==> config.mk <==
export PLATFORM = ihp-sg13g2
export DESIGN_NAME = pic_ctrl
export DESIGN_NICKNAME = d
export VERILOG_FILES = /design/src/rtl/pic_ctrl_pkg.sv /design/src/rtl/pic_inta_seq.sv /design/src/rtl/pic_ctrl.sv
export SDC_FILE = /design/constraint.sdc
export NUM_CORES = 1
export LEC_CHECK = 0
export BUFFER_PORTS_ARGS = -buffer_cell sg13g2_buf_4
export CAP_MARGIN = 5
export CORE_UTILIZATION = 49
export CTS_CLUSTER_SIZE = 8
export DETAILED_ROUTE_END_ITERATION = 12
export GPL_TIMING_DRIVEN = 0
export PLACE_DENSITY = 0.8
export SKIP_LAST_GASP = 1
export SYNTH_ARGS = -nofsm -noshare
export SYNTH_HDL_FRONTEND = slang
export SYNTH_SLANG_ARGS = --single-unit
==> constraint.sdc <==
create_clock -name clk_i -period 1 [get_ports clk_i]
set_clock_uncertainty 0.2 [all_clocks]
set_input_delay 0.05 -clock clk_i [delete_from_list [all_inputs] [get_ports clk_i]]
set_output_delay 0.05 -clock clk_i [all_outputs]
set_load 0.005 [all_outputs]
==> src/rtl/pic_ctrl_pkg.sv <==
// Shared types and constants for the PIC front-end controller.
// Build option: PIC_CTRL_AUTOINIT_EN enables the automatic ICW/OCW1 init sequence.
package pic_ctrl_pkg;

  // Default init words: edge-triggered single PIC with ICW4, vector base 08h,
  // 8086 mode, all IRQ lines masked.
  localparam logic [7:0] ICW1_DEF = 8'h13;
  localparam logic [7:0] ICW2_DEF = 8'h08;
  localparam logic [7:0] ICW4_DEF = 8'h01;
  localparam logic [7:0] OCW1_DEF = 8'hFF;

  typedef enum logic [2:0] {
    INIT_ICW1,
    INIT_ICW2,
    INIT_ICW4,
    INIT_OCW1,
    RUN
  } init_state_t;

  typedef enum logic [2:0] {
    IDLE,
    ACK1,
    GAP,
    ACK2,
    DONE
  } inta_state_t;

endpackage

==> src/rtl/pic_inta_seq.sv <==
// Two-pulse interrupt-acknowledge sequencer. Generates the INTA pulse train,
// captures the vector on the last cycle of the second pulse and strobes it.
// Build option: none (PIC_CTRL_AUTOINIT_EN only affects pic_ctrl).
module pic_inta_seq
  import pic_ctrl_pkg::*;
#(
  parameter int PULSE_W = 2,
  parameter int GAP_W   = 2
) (
  input  logic       clk_i,
  input  logic       rst_i,
  input  logic       start_i,
  input  logic [7:0] pic_data_i,
  output logic       idle_o,
  output logic       inta_o,
  output logic       vector_valid_o,
  output logic [7:0] vector_o
);

  localparam int MAX_W = (PULSE_W > GAP_W) ? PULSE_W : GAP_W;
  localparam int CNT_W = (MAX_W > 1) ? $clog2(MAX_W) : 1;
  localparam logic [CNT_W-1:0] PULSE_LAST = CNT_W'(PULSE_W - 1);
  localparam logic [CNT_W-1:0] GAP_LAST   = CNT_W'(GAP_W - 1);

  inta_state_t      state_q;
  logic [CNT_W-1:0] cnt_q;
  logic             inta_q;
  logic             valid_q;
  logic [7:0]       vector_q;

  // Sequencer state, width counter and registered outputs, all updated together.
  always_ff @(posedge clk_i) begin
    if (rst_i) begin
      state_q  <= IDLE;
      cnt_q    <= '0;
      inta_q   <= 1'b0;
      valid_q  <= 1'b0;
      vector_q <= 8'h00;
    end else begin
      valid_q <= 1'b0;
      case (state_q)
        IDLE: begin
          if (start_i) begin
            state_q <= ACK1;
            cnt_q   <= '0;
            inta_q  <= 1'b1;
          end
        end
        ACK1: begin
          if (cnt_q == PULSE_LAST) begin
            state_q <= GAP;
            cnt_q   <= '0;
            inta_q  <= 1'b0;
          end else begin
            cnt_q <= cnt_q + CNT_W'(1);
          end
        end
        GAP: begin
          if (cnt_q == GAP_LAST) begin
            state_q <= ACK2;
            cnt_q   <= '0;
            inta_q  <= 1'b1;
          end else begin
            cnt_q <= cnt_q + CNT_W'(1);
          end
        end
        ACK2: begin
          if (cnt_q == PULSE_LAST) begin
            state_q  <= DONE;
            cnt_q    <= '0;
            inta_q   <= 1'b0;
            valid_q  <= 1'b1;
            vector_q <= pic_data_i;
          end else begin
            cnt_q <= cnt_q + CNT_W'(1);
          end
        end
        DONE: begin
          state_q <= IDLE;
        end
        default: begin
          state_q <= IDLE;
          cnt_q   <= '0;
          inta_q  <= 1'b0;
        end
      endcase
    end
  end

  assign idle_o         = (state_q == IDLE);
  assign inta_o         = inta_q;
  assign vector_valid_o = valid_q;
  assign vector_o       = vector_q;

endmodule

==> src/rtl/pic_ctrl.sv <==
// PIC front-end: forwards CPU register writes to the PIC, runs the INTA
// handshake on request and gates the PIC interrupt toward the CPU.
// Build option: define PIC_CTRL_AUTOINIT_EN to have the block program the PIC
// (ICW1, ICW2, ICW4, OCW1) itself after reset; otherwise software does it.
module pic_ctrl
  import pic_ctrl_pkg::*;
#(
  parameter logic [7:0] ICW1    = ICW1_DEF,
  parameter logic [7:0] ICW2    = ICW2_DEF,
  parameter logic [7:0] ICW4    = ICW4_DEF,
  parameter logic [7:0] OCW1    = OCW1_DEF,
  parameter int         PULSE_W = 2,
  parameter int         GAP_W   = 2
) (
  input  logic       clk_i,
  input  logic       rst_i,
  input  logic       cpu_wr_i,
  input  logic       cpu_a0_i,
  input  logic [7:0] cpu_data_i,
  output logic       cpu_busy_o,
  input  logic       ack_req_i,
  output logic       vector_valid_o,
  output logic [7:0] vector_o,
  output logic       irq_o,
  output logic       pic_wr_o,
  output logic       pic_a0_o,
  output logic [7:0] pic_data_o,
  output logic       pic_inta_o,
  input  logic       pic_int_i,
  input  logic [7:0] pic_data_i
);

  logic       busy;
  logic       in_run;
  logic       inta_start;
  logic       inta_idle;
  logic       wr_q, wr_d;
  logic       a0_q, a0_d;
  logic [7:0] data_q, data_d;

`ifdef PIC_CTRL_AUTOINIT_EN
  init_state_t init_q;
  logic        pend_q, pend_d;
  logic        run_next;
  logic        init_drv;
  logic [7:0]  init_data;

  // Init sequencer: one PIC register per cycle, then park in RUN.
  always_ff @(posedge clk_i) begin
    if (rst_i) begin
      init_q <= INIT_ICW1;
    end else begin
      case (init_q)
        INIT_ICW1: init_q <= INIT_ICW2;
        INIT_ICW2: init_q <= INIT_ICW4;
        INIT_ICW4: init_q <= INIT_OCW1;
        default:   init_q <= RUN;
      endcase
    end
  end

  assign busy     = (init_q != RUN);
  assign in_run   = (init_q == RUN);
  // Starting from OCW1 lets a request held over from init reach ACK1 in the first RUN cycle.
  assign run_next = in_run || (init_q == INIT_OCW1);
  assign inta_start = (ack_req_i | pend_q) & run_next;

  // Remember an acknowledge request seen while the PIC is still being programmed.
  always_comb begin
    pend_d = pend_q;
    if (inta_start && inta_idle) begin
      pend_d = 1'b0;
    end else if (ack_req_i && busy) begin
      pend_d = 1'b1;
    end
  end

  // Pending-request flag.
  always_ff @(posedge clk_i) begin
    if (rst_i) begin
      pend_q <= 1'b0;
    end else begin
      pend_q <= pend_d;
    end
  end

  // Init word for the current state.
  always_comb begin
    init_data = OCW1;
    case (init_q)
      INIT_ICW1: init_data = ICW1;
      INIT_ICW2: init_data = ICW2;
      INIT_ICW4: init_data = ICW4;
      default:   init_data = OCW1;
    endcase
  end

  // Init words go out in the state's own cycle; held off while reset is asserted.
  assign init_drv   = busy & ~rst_i;
  assign pic_wr_o   = init_drv | wr_q;
  assign pic_a0_o   = init_drv ? (init_q != INIT_ICW1) : a0_q;
  assign pic_data_o = init_drv ? init_data : data_q;
`else
  logic unused_cfg;
  assign unused_cfg = ^{ICW1, ICW2, ICW4, OCW1};

  assign busy       = 1'b0;
  assign in_run     = 1'b1;
  assign inta_start = ack_req_i;
  assign pic_wr_o   = wr_q;
  assign pic_a0_o   = a0_q;
  assign pic_data_o = data_q;
`endif

  assign cpu_busy_o = busy;

  // Accept a CPU write only when not busy; keep the last address/data otherwise.
  always_comb begin
    wr_d   = cpu_wr_i & ~busy;
    a0_d   = a0_q;
    data_d = data_q;
    if (wr_d) begin
      a0_d   = cpu_a0_i;
      data_d = cpu_data_i;
    end
  end

  // CPU write pipeline register toward the PIC.
  always_ff @(posedge clk_i) begin
    if (rst_i) begin
      wr_q   <= 1'b0;
      a0_q   <= 1'b0;
      data_q <= 8'h00;
    end else begin
      wr_q   <= wr_d;
      a0_q   <= a0_d;
      data_q <= data_d;
    end
  end

  pic_inta_seq #(
    .PULSE_W(PULSE_W),
    .GAP_W  (GAP_W)
  ) u_inta_seq (
    .clk_i         (clk_i),
    .rst_i         (rst_i),
    .start_i       (inta_start),
    .pic_data_i    (pic_data_i),
    .idle_o        (inta_idle),
    .inta_o        (pic_inta_o),
    .vector_valid_o(vector_valid_o),
    .vector_o      (vector_o)
  );

  // The CPU only sees the PIC interrupt when no acknowledge is in flight.
  assign irq_o = pic_int_i & in_run & inta_idle & ~rst_i;

endmodule

After elaboration in Yosys (flattened, before gate mapping) --
Index checks and enable logic that the tools add are counted.
Word-level totals: register bits 24, output and inout bits 22
Operators by class: add/subtract/negate cells 1, equality and inequality tests 9, muxes and demuxes 13, bitwise logic cells 5, reductions and logical operators 8
Operators with widths (number):
- $mux W3 | 4
- $pmux W3 S4 | 1
- $ne A2 B1 Y1 const B | 4
- $reduce_and A4 Y1 | 2
- $eq A3 B2 Y1 const B | 2
- $mux W1 | 6
- $pmux W1 S4 | 1
- $reduce_and A2 Y1 | 2
- $reduce_or A2 Y1 | 2
- $eq A3 B1 Y1 const B | 1
- $eq A3 B3 Y1 const B | 1
- $logic_not A3 Y1 | 1
- $not A1 Y1 | 3
- $pmux W1 S3 | 1
- $reduce_or A3 Y1 | 1
- $and A1 B1 Y1 | 2
- $ne A2 B2 Y1 const B | 1
- $add A1 B1 Y1 const B | 1

Depth between registers and ports, before layout --
Gate-level depths: netlist of the first run.
depth after elaboration 4, mapped depth 4, gate-level depth less buffers 3

Modules after synthesis --
Synthesis of the first run repeated with hierarchy kept, for this count alone.
Unflattened totals: cell total of the unflattened synthesis 113, area total of the unflattened synthesis 2208.1 sq um
Modules (own cells, without submodules):
- pic_inta_seq | instances 1, cells each 67, area each 1257.4 sq um, sequential area each 685.8 sq um
- pic_ctrl | instances 1, cells each 46, area each 950.7 sq um, sequential area each 489.9 sq um

Least setup slack after synthesis of the first run --
OpenSTA, ideal clock, no wires.
kind register to register, from register u_inta_seq.state_q[1], to register u_inta_seq.vector_q[7], in the netlist u_inta_seq.vector_o[7], library setup time 0.126 ns, data arrival time 0.572 ns, setup slack 0.102 ns, cell stages (with the launch flop) 4, buffers on the path 0, period minus slack after synthesis 0.898 ns, cell sequence dfrbpq_1 > nor2b_2 > nand3_1 > a21oi_1
On the way: longest elaborated chain between the ends 2
RTL lines:
- from (decl) | line pic_inta_seq.sv:25 | inta_state_t state_q;
- from (signal assigned) | line pic_inta_seq.sv:34 | state_q <= IDLE;
- from (signal assigned) | line pic_inta_seq.sv:44 | state_q <= ACK1;
- from (signal assigned) | line pic_inta_seq.sv:51 | state_q <= GAP;
- $eq A3 B2 Y1 | line pic_inta_seq.sv:41 | case (state_q)
- $reduce_and A2 Y1 (no source line)
- to (signal assigned) | line pic_inta_seq.sv:73 | vector_q <= pic_data_i;
- to (decl) | line pic_inta_seq.sv:29 | logic [7:0] vector_q;
No other way between the ends. A chain may end at the register's enable or synchronous reset.

Final worst setup path of the first run --
from register u_inta_seq.state_q[2], to register u_inta_seq.cnt_q
On the way: longest elaborated chain between the ends 3, elaborated cells between the ends (all ways) 10, those cells by class eq/ne (5); mux (1); bitwise (1); reduce/logical (3)
RTL lines:
- $eq A3 B1 Y1, or another cell as far along | line pic_inta_seq.sv:41
- $reduce_or A3 Y1 (no source line), or another cell as far along
- $pmux W1 S3 / $reduce_and A2 Y1 (equally long branches)
- to (signal assigned) | line pic_inta_seq.sv:55 | cnt_q <= cnt_q + CNT_W'(1);
- to (signal assigned) | line pic_inta_seq.sv:64 | cnt_q <= cnt_q + CNT_W'(1);
- to (signal assigned) | line pic_inta_seq.sv:75 | cnt_q <= cnt_q + CNT_W'(1);
- to (decl) | line pic_inta_seq.sv:26 | logic [CNT_W-1:0] cnt_q;
Several ways; a longest one is shown, not always the timed one.

==> metrics.md, run 1 <==
| Metric | Value |
|---|---|
| Status | finished, violations left |
| Failing checks | setup timing |
| Fill cell count | 107 |
| Inserted Diodes | 0 |
| Most instantiated library cell after synthesis | dfrbpq_1 |
| CORE AREA | 3803 µm² |
| Routed via count | 1156 |
| Hold Crit Start | rst_i |
| Area share of the largest cell type after synthesis | 0.5945 |
| Worst EP required | 0.88 ns |
| Hold_ws | 0.05302 ns |
| Complex-gate fraction of the synthesized area | 0.1358 |
| CP Cell Sequence | buf_1 -> buf_8 -> nand2b_1 -> nand3_1 -> a21oi_1 |
| Cells after Synth | 111 |
| FF-to-FF path depth | 5 |
| Max cap viols | 0 |
| VDD IR max | 6.018 mV |
| Crit path kind | reg -> reg |
| Slew HR | 0.9303 |
| Final Hold Fails | 0 |
| # Taps | 0 |
| Switching share of total power | 0.1657 |
| Routed WL per cell | 23.21 µm |
| CP max FO | 4 |
| Startpoint Class | flop |
| Largest cells by area after synthesis | dfrbpq_1 59%, a21oi_1 8.7%, nand2b_1 5.5%, nand3_1 4.1%, o21ai_1 4.1% |
| Tcrit/Tclk final | 1.009 |
| Clock period minus worst slack | 1.009 ns |
| Leading area contributor after synthesis | dfrbpq_1 |
| Post-route DRC | 0 |
| Yosys reg bits | 24 |
| Ports | 44 |
| Clock Tree Root | buf_2 |
| Ys flop type | dfrbpq_1 |
| Simple-gate area share of the yosys netlist | 0.2028 |
| Post-synthesis sequential area ratio | 0.5945 |
| Slew @ Worst Pin | 0.1747 ns |
| Yosys warns | 1 |
| Detailed Routing Iterations Pass 1 | 4 |
| CP peak stage delay | 0.23 ns |
| WP data arrival | 0.89 ns |
| Worst hold endpoint | u_inta_seq.vector_o[2]$_SDFFE_PP0P_ |
| Vias per inst | 5.327 |
| Die ar. | 9708 µm² |
| Netlist cell types | 21 |
| HP Class | in -> reg |
| Pin count of the biggest net entering global routing | 9 |
| Syn Area/Cell | 17.82 µm² |
| FMAX | 990.7 MHz |
| Starting density of the core | 0.5200 |
| Slowest CP cell | dfrbpq_2 |
| Final WS setup | -0.009365 ns |
| Psw | 0.0003159 W |
| Setup crit end kind | flop |
| Mapped cell area | 1978 µm² |
| Max-slew violation count | 0 |
| Area after DPL | 2776 µm² |
| DRT iter0 DRCs | 49 |
| Clk sink count | 24 |
| Power consumption | 0.001906 W |
| RSZ-0062 raised after global routing | true |
| All-Layer GR Usage | 0.07565 |
| Metal3 WL | 1910 µm |
| Final ANT Viol Nets | 0 |
| GPL Wtd Cong | 0.5292 |
| Num CTS Buffers | 5 |
| Worst skew pair latency | 0.20 ns |
| Die Wd | 98.53 µm |
| Clk pwr share | 0.158 |
| Clock Pin Slew Worst Setup and Hold Paths | 0.07 ns |
| Area growth from synthesis to layout | 68.44% |
| Cell Int Power | 0.001590 W |
| Clock tree buffer depth | 2 |
| Gate power share | 0.136 |
| Routed WL | 5037 µm |
| Metal4 wire length | 360 µm |
| Initial antenna violation count | 0 |
| Sequential Power Share | 0.706 |
| Hold Path Stages | 4 |
| CTS tree | done |
| Final non-filler cell total | 217 |
| Fin area | 3331 µm² |
| H-tree Lvls | 2 |
| First-pass GRT wire length | 7941 µm |
| Max-fanout violation count | 0 |
| Row count | 16 |
| XOR/XNOR Fraction of Synth Area | 0.007339 |
| Vias in the first global route | 1186 |
| Die Y | 98.53 µm |
| Share of layout cells above drive strength 1 | 0.3041 |
| Cells after DPL | 181 |
| Post-synth top cells | 24 x dfrbpq_1, 19 x a21oi_1, 12 x nand2b_1, 11 x nand2_1 |
| Largest family of logic cells by synthesized area | simple AND/OR/NAND/NOR gates |
| Post-synthesis mux area share | 0.01009 |
| # setup viols final | 2 |
| Worst reg2reg path startpoint | u_inta_seq.state_q[2]$_SDFFE_PP0P_ |
| Worst R2R End | u_inta_seq.cnt_q$_SDFFE_PP0P_ |
| Post-layout nets | 241 |
| Leakage Power | 67.43 nW |
| PortBufs | 40 |
| Metal2 wire length | 2748 µm |
| DP Wirelength | 3250 µm |
| Final global-route overflow total | 0 |
| Reg2Reg Setup Slack | -0.009 ns |
| PD cells | 572.1 nW/µm² |
## kinds of logic after synthesis
group	Yosys count
compound gates	29
buf+inv	8
simple gates	46
xor+xnor	1
other cells	2
mux	1
flops	24
## per-stage QoR
stage / util / TNS [ns] / setup slack [ns]
after floorplan: - / 0 / 0.1022
final: 0.8760 / -0.01516 / -0.009365
after detailed placement: 0.7300 / -1.585 / -0.1567
after global routing: 0.8760 / -0.3701 / -0.06764
after global placement: 0.7166 / 0 / 0.01764
after CTS: 0.8631 / 0 / 0.003192
## layout by cell type (no fill, tap or decap)
cell and instances:
nor3_2 1, nor2b_2 1, tiehi 24, buf_4 42, o21ai_1 9, nand2_1 10
nor2_2 3, nand3_1 9, xnor2_1 1, buf_1 15, a21oi_1 19, nand2_2 2
buf_2 8, dfrbpq_1 20, and2_1 1, dfrbpq_2 4, dlygate4sd3_1 22, a221oi_1 1
nor2b_1 3, mux2_2 1, tielo 1, nor3_1 4, buf_8 4, nand2b_1 12
## repair_timing
item                                    4_1_cts  5_1_grt
hold endpoints to repair                     24        0
pin swaps                                     2       10
resized for setup                            12        7
endpoints found under the setup margin       11       13
setup buffers                                 8        3
hold buffers                                 22        0
## power by group through the flow
stage                     Clock (W)  Combinational [W]  Sequential, W
after floorplan                   0          0.0000806        0.00137
after global placement            0           0.000167        0.00137
after detailed placement          0           0.000175        0.00137
after CTS                  0.000305           0.000247        0.00134
after global routing       0.000344           0.000280        0.00134
final                      0.000300           0.000260        0.00135
## per-layer routing
layer,up-vias,track usage,share of wire
Metal1,582,-,-
Metal2,513,0.2108,0.55
Metal3,59,0.1036,0.38
Metal4,2,0.002577,0.071
Metal5,-,0,0.0034
## cell type report
| type | instances | area [µm²] | area share |
|---|---|---|---|
| multi-input combinational | 77 | 722.1 | 0.2168 |
| buffer | 7 | 68.95 | 0.02070 |
| timing repair buffer | 79 | 1130 | 0.3393 |
| tie | 25 | 181.4 | 0.05447 |
| clock buffer | 5 | 45.36 | 0.01362 |
| sequential | 24 | 1183 | 0.3551 |
## how the worst max path moves through the flow
stage                                                   from                                  end  slack (ns)  cells past startpoint
after floorplan           u_inta_seq.state_q[1]$_SDFFE_PP0P_  u_inta_seq.vector_o[7]$_SDFFE_PP0P_        0.10                      3
after global placement    u_inta_seq.state_q[1]$_SDFFE_PP0P_  u_inta_seq.vector_o[5]$_SDFFE_PP0P_        0.02                      3
after detailed placement  u_inta_seq.state_q[2]$_SDFFE_PP0P_  u_inta_seq.vector_o[0]$_SDFFE_PP0P_       -0.16                      5
after CTS                 u_inta_seq.state_q[1]$_SDFFE_PP0P_                                irq_o       0.003                      4
after global routing      u_inta_seq.state_q[0]$_SDFFE_PP0P_                                irq_o       -0.07                      4
final                     u_inta_seq.state_q[2]$_SDFFE_PP0P_        u_inta_seq.cnt_q$_SDFFE_PP0P_      -0.009                      5
## registers in the layout, summed over array words and instances (netlist names)
signal                     cells
pic_a0_o                       1
u_inta_seq.cnt_q               1
u_inta_seq.vector_o            8
pic_wr_o                       1
u_inta_seq.vector_valid_o      1
u_inta_seq.state_q             3
u_inta_seq.inta_o              1
pic_data_o                     8
## worst max-delay path, delay by kind of cell, from the launching register on
family          cells  cell delay [ns]
buf+inv             2             0.22
compound gates      1             0.08
flops               1             0.23
simple gates        2             0.15
Power figures use the tool's default switching activity.
==> run 2, diff against run 1 <==
- CORE_UTILIZATION: 49 -> 45
- PLACE_DENSITY: 0.8 -> 0.74
==> run 2 against run 1 <==
- register-to-register slack about the same
- global-route usage is 0.59 points lower
- fmax rose by 1.4%
- total power shrank 0.61%
- cell count rose by 0.46%
- core utilization fell by 9.1 points
- sequential power barely moved
- the flow now finishes without violations
- non-clock buffer count rose by 1
==> metrics.md, run 2 (synthesis gave the netlist of run 1 again) <==
| Metric | Value |
|---|---|
| Status | complete, no violations |
| Clock Tree Root | buf_2 |
| DRT iter0 DRCs | 55 |
| Reg2Reg Setup Slack | 0.005 ns |
| Die Y | 101.3 µm |
| Share of layout cells above drive strength 1 | 0.3073 |
| Die ar. | 10260 µm² |
| DP Wirelength | 3374 µm |
| Final core utilization | 0.7845 |
| Routed WL | 4807 µm |
| Setup crit end kind | flop |
| Ports | 44 |
| Final global-route overflow total | 0 |
| CP max FO | 8 |
| Worst EP required | 0.88 ns |
| Final Hold Fails | 0 |
| # setup viols final | 0 |
| Slew @ Worst Pin | 0.1889 ns |
| Max-fanout violation count | 0 |
| Clock period minus worst slack | 0.9955 ns |
| Vias in the first global route | 1163 |
| Worst reg2reg path startpoint | u_inta_seq.state_q[1]$_SDFFE_PP0P_ |
| Metal3 WL | 1707 µm |
| Clk sink count | 24 |
| Startpoint Class | flop |
| Slowest CP cell | dfrbpq_2 |
| Max-slew violation count | 0 |
| Metal4 wire length | 114 µm |
| Starting density of the core | 0.4680 |
| FF-to-FF path depth | 4 |
| PD cells | 571.4 nW/µm² |
| CP peak stage delay | 0.23 ns |
| Routed via count | 1090 |
| Crit path kind | reg -> reg |
| Area growth from synthesis to layout | 67.61% |
| CTS tree | done |
| First-pass GRT wire length | 7783 µm |
| Post-route DRC | 0 |
| Vias per inst | 5.000 |
| Initial antenna violation count | 0 |
| Row count | 17 |
| Setup TNS | 0 ns |
| PortBufs | 40 |
| Slew HR | 0.9247 |
| Top Layer Used | Metal4 |
| Routed WL per cell | 22.05 µm |
| VDD IR max | 3.537 mV |
| RSZ-0062 raised after global routing | true |
| Setup crit start | u_inta_seq.state_q[1]$_SDFFE_PP0P_ |
| Leakage Power | 89.56 nW |
| Die Wd | 101.3 µm |
| Crit path to | u_inta_seq.vector_o[0]$_SDFFE_PP0P_ |
| Tcrit/Tclk final | 0.9955 |
| Commonest non-fill, non-tap cell in the layout | buf_4 |
| Delay-heaviest family, CP | simple AND/OR/NAND/NOR gates |
| All-Layer GR Usage | 0.06971 |
| FMAX | 1005 MHz |
| Final ANT Viol Nets | 0 |
| Metal2 wire length | 2985 µm |
| Pre-CTS WS | -0.1655 ns |
| CP Cell Sequence | nor2b_2 -> buf_1 -> nand3_1 -> a21oi_1 |
| Commonest cells after routing, fill and taps aside | 42 x buf_4, 24 x tiehi, 22 x dlygate4sd3_1, 20 x dfrbpq_1, 17 x a21oi_1 |
| Crit path buf inv count | 1 |
| Inserted Diodes | 0 |
| Clock tree buffer depth | 2 |
| Detailed Routing Iterations Pass 1 | 4 |
| Post-layout nets | 242 |
| WP data arrival | 0.87 ns |
| Clock Pin Slew Worst Setup and Hold Paths | 0.07 ns |
| Worst skew pair latency | 0.19 ns |
| Pin count of the biggest net entering global routing | 9 |
| Worst R2R End | u_inta_seq.vector_o[0]$_SDFFE_PP0P_ |
| Max cap viols | 0 |
| Final WS setup | 0.004505 ns |
| H-tree Lvls | 2 |
| Hold_ws | 0.04881 ns |
| HP Class | in -> reg |
| # Taps | 0 |
| CORE AREA | 4226 µm² |
| Num CTS Buffers | 5 |
| GPL Wtd Cong | 0.5234 |
| Critical path depth | 4 |
[run 2: cell types whose count changed in the layout (fill, tap and decap cells not counted), sizes merged]
cell  delta
buf      +1
[run 2: worst min-delay path by stage]
stage / depth (start not counted) / from / endpoint
6_report: 4 / cpu_wr_i / pic_data_o[0]$_SDFFE_PP0P_
5_1_grt: 4 / cpu_wr_i / pic_data_o[0]$_SDFFE_PP0P_
4_1_cts: 4 / cpu_wr_i / pic_data_o[0]$_SDFFE_PP0P_
3_5_place_dp: 3 / cpu_data_i[0] / pic_data_o[0]$_SDFFE_PP0P_
3_3_place_gp: 3 / pic_data_i[2] / u_inta_seq.vector_o[2]$_SDFFE_PP0P_
2_1_floorplan: 2 / pic_int_i / irq_o
[run 2: final cells by class]
type                    instances  area [µm²]
multi-input cells              77       727.6
plain buffers                   7       68.95
flip-flops and latches         24        1183
fillers                       167       910.8
repair buffers                 80        1109
clock buffers                   5       45.36
tie cells                      25       181.4
[run 2: worst min-delay path, stage by stage]
cell,delay [ns]
buf_2,0.06
buf_1,0.15
nand2b_1,0.11
a21oi_1,0.05
[run 2: what timing repair did]
| action | in CTS | in global routing |
|---|---|---|
| pin swaps | 4 | 11 |
| setup endpoints to repair | 12 | 13 |
| hold buffers | 22 | 0 |
| setup buffers | 8 | 3 |
| gates resized for setup | 10 | 8 |
| endpoints found under the hold margin | 24 | 0 |
[run 2: power by group]
part | internal [W] | switching (W)
logic | 0.000159 | 0.0000985
registers | 0.00133 | 0.0000167
clock network | 0.000100 | 0.000188
total | 0.00159 | 0.000304
[run 2: metal layers]
metal | vias up | track usage
Metal4 | 0 | 0
Metal5 | - | 0
Metal2 | 482 | 0.2065
Metal1 | 587 | -
Metal3 | 21 | 0.08918
[run 2: through the flow]
| step | std cells | area (µm²) | total power, W |
|---|---|---|---|
| 2_1_floorplan | 134 | 2145 | 0.001448 |
| 3_3_place_gp | 174 | 2725 | 0.001537 |
| 3_5_place_dp | 181 | 2776 | 0.001551 |
| 4_1_cts | 216 | 3275 | 0.001900 |
| 5_1_grt | 218 | 3315 | 0.001961 |
| 6_report | 218 | 3315 | 0.001894 |
==> run 3, diff against run 2 <==
- SETUP_SLACK_MARGIN: default -> 0.15
==> run 3 against run 2 <==
- critical path depth rose by 1
- cell count up 1.4%
- routed wire length rose by 1.0%
- fmax is 3.8% lower
- sequential share of layout area decreased by 1.3 points
- worst setup slack lost 0.040 ns
- via count grew 0.73%
- critical path type unchanged
- clock-buffer cell count is 2 higher
- the flow now finishes with violations (setup timing)
- final area grew 3.8%
==> metrics.md, run 3 (synthesis gave the netlist of run 1 again) <==
| Metric | Value |
|---|---|
| Fill cell count | 160 |
| WP data arrival | 0.92 ns |
| Startpoint Class | flop |
| Cell Int Power | 0.001624 W |
| Detailed Routing Iterations Pass 1 | 4 |
| Psw | 0.0003177 W |
| Slew @ Worst Pin | 0.1747 ns |
| RSZ-0062 raised after global routing | true |
| Clock period minus worst slack | 1.035 ns |
| Crit path kind | reg -> reg |
| Worst reg2reg path startpoint | u_inta_seq.state_q[2]$_SDFFE_PP0P_ |
| Sequential Power Share | 0.694 |
| Initial antenna violation count | 0 |
| Worst R2R End | u_inta_seq.vector_o[6]$_SDFFE_PP0P_ |
| Die Wd | 101.3 µm |
| Setup TNS | -0.03503 ns |
| H-tree Lvls | 2 |
| DP Wirelength | 3281 µm |
| Area growth from synthesis to layout | 74.04% |
| Hold Crit Start | cpu_wr_i |
| Delay-heaviest family, CP | compound AO/OA/AOI/OAI gates |
| Ports | 44 |
| Clk pwr share | 0.166 |
| Share of layout cells above drive strength 1 | 0.3303 |
| Commonest non-fill, non-tap cell in the layout | buf_4 |
| Vias per inst | 4.968 |
| CP Cell Sequence | nand2b_1 -> buf_4 -> buf_8 -> o21ai_1 -> a21oi_2 |
| Clock tree buffer depth | 2 |
| HP Class | in -> reg |
| Routed WL | 4855 µm |
| Power consumption | 0.001941 W |
| Routed WL per cell | 21.97 µm |
| Max-fanout violation count | 0 |
| Failing checks | setup timing |
| Leakage Power | 83.72 nW |
| Clock Tree Root | buf_2 |
| Clk sink count | 24 |
| Slew HR | 0.9303 |
| Worst hold endpoint | pic_data_o[3]$_SDFFE_PP0P_ |
| Max-slew violation count | 0 |
| Final global-route overflow total | 0 |
| Clock Pin Slew Worst Setup and Hold Paths | 0.07 ns |
| CORE AREA | 4226 µm² |
| Post-route DRC | 0 |
| Switching share of total power | 0.1636 |
| # setup viols final | 1 |
| CP peak stage delay | 0.21 ns |
| Die ar. | 10260 µm² |
| Gate power share | 0.140 |
| Post-layout nets | 243 |
| Routed via count | 1098 |
| DRT iter0 DRCs | 71 |
| Final Hold Fails | 0 |
| Row count | 17 |
| Hold_ws | 0.03368 ns |
| Starting density of the core | 0.4680 |
| Worst EP required | 0.89 ns |
| Num CTS Buffers | 5 |
| Commonest cells after routing, fill and taps aside | 43 x buf_4, 24 x tiehi, 22 x dlygate4sd3_1, 20 x dfrbpq_1, 18 x a21oi_1 |
| CP max FO | 8 |
| CTS tree | done |
| Max cap viols | 0 |
| VDD IR max | 5.744 mV |
| FF-to-FF path depth | 5 |
| FMAX | 966.2 MHz |
| Crit path buf inv count | 2 |
| PD cells | 564.0 nW/µm² |
| Hold Path Stages | 4 |
| Final ANT Viol Nets | 0 |
| Status | finished, violations left |
| # Taps | 0 |
| First-pass GRT wire length | 7531 µm |
| Die Y | 101.3 µm |
| Reg2Reg Setup Slack | -0.04 ns |
| Tcrit/Tclk final | 1.035 |
| GPL Wtd Cong | 0.5051 |
| Worst skew pair latency | 0.20 ns |
| Slowest CP cell | dfrbpq_2 |
| Setup crit end kind | flop |
| Inserted Diodes | 0 |
| All-Layer GR Usage | 0.06790 |
| PortBufs | 40 |
| Pin count of the biggest net entering global routing | 9 |
| Final WS setup | -0.03503 ns |
| Vias in the first global route | 1142 |
run 3: cell count changes in the layout (fill, tap and decap cells not counted), moves of 2 or more:
cell / before / now
buf_1: 16 / 14
buf_8: 2 / 5
nor3_2: 1 / 3
nor3_1: 4 / 2
run 3: area by class of cell:
type / count / area (µm²) / area share
Timing Repair Buffer: 80 / 1187 / 0.3448
Sequential cell: 24 / 1183 / 0.3437
Multi-Input combinational cell: 77 / 738.5 / 0.2145
Tie cell: 25 / 181.4 / 0.05271
Buffer: 8 / 92.53 / 0.02688
Clock buffer: 7 / 59.88 / 0.01740
run 3: routing by layer:
layer   vias up  wire, µm  global-route usage
Metal5        -         0                   0
Metal4        0        99                   0
Metal3       17      1827             0.09229
Metal2      488      2928              0.1938
Metal1      593         -                   -
run 3: how the worst max path moves through the flow:
stage / startpoint / to / slack (ns) / depth (start not counted)
3_3_place_gp: u_inta_seq.state_q[1]$_SDFFE_PP0P_ / u_inta_seq.vector_o[0]$_SDFFE_PP0P_ / 0.07 / 3
6_report: u_inta_seq.state_q[2]$_SDFFE_PP0P_ / u_inta_seq.vector_o[6]$_SDFFE_PP0P_ / -0.04 / 5
4_1_cts: u_inta_seq.state_q[0]$_SDFFE_PP0P_ / u_inta_seq.vector_o[4]$_SDFFE_PP0P_ / -0.0008 / 5
5_1_grt: u_inta_seq.state_q[2]$_SDFFE_PP0P_ / u_inta_seq.vector_o[6]$_SDFFE_PP0P_ / -0.08 / 5
2_1_floorplan: u_inta_seq.state_q[0]$_SDFFE_PP0P_ / u_inta_seq.vector_o[7]$_SDFFE_PP0P_ / 0.15 / 4
3_5_place_dp: u_inta_seq.state_q[0]$_SDFFE_PP0P_ / u_inta_seq.vector_o[4]$_SDFFE_PP0P_ / -0.10 / 5
run 3: power groups by stage:
stage | clock [W] | sequential [W] | combinational [W]
finish | 0.000323 | 0.00135 | 0.000272
global route | 0.000362 | 0.00135 | 0.000293
CTS | 0.000329 | 0.00135 | 0.000257
detailed placement | 0 | 0.00137 | 0.000177
global placement | 0 | 0.00137 | 0.000169
floorplan | 0 | 0.00137 | 0.0000824
run 3: what timing repair did:
action | CTS | global route
gates resized for setup | 13 | 9
endpoints found under the setup margin | 13 | 20
hold buffers | 22 | 0
setup buffers | 9 | 2
endpoints found under the hold margin | 24 | 0
pin swaps | 4 | 13
run 3: worst register-to-register path: stages (launching register included):
cell and delay [ns]:
dfrbpq_2 0.21, nand2b_1 0.09, buf_4 0.09, buf_8 0.08, o21ai_1 0.14, a21oi_2 0.09
run 3: metrics by stage:
| step | instances | util | setup slack, ns | area, µm² |
|---|---|---|---|---|
| final | 221 | 0.8145 | -0.03503 | 3442 |
| after global routing | 221 | 0.8145 | -0.08026 | 3442 |
| after CTS | 219 | 0.7948 | -0.0008482 | 3358 |
| after detailed placement | 181 | 0.6608 | -0.1002 | 2792 |
| after global placement | 174 | 0.6488 | 0.07336 | 2742 |
| after floorplan | 134 | - | 0.1537 | 2161 |
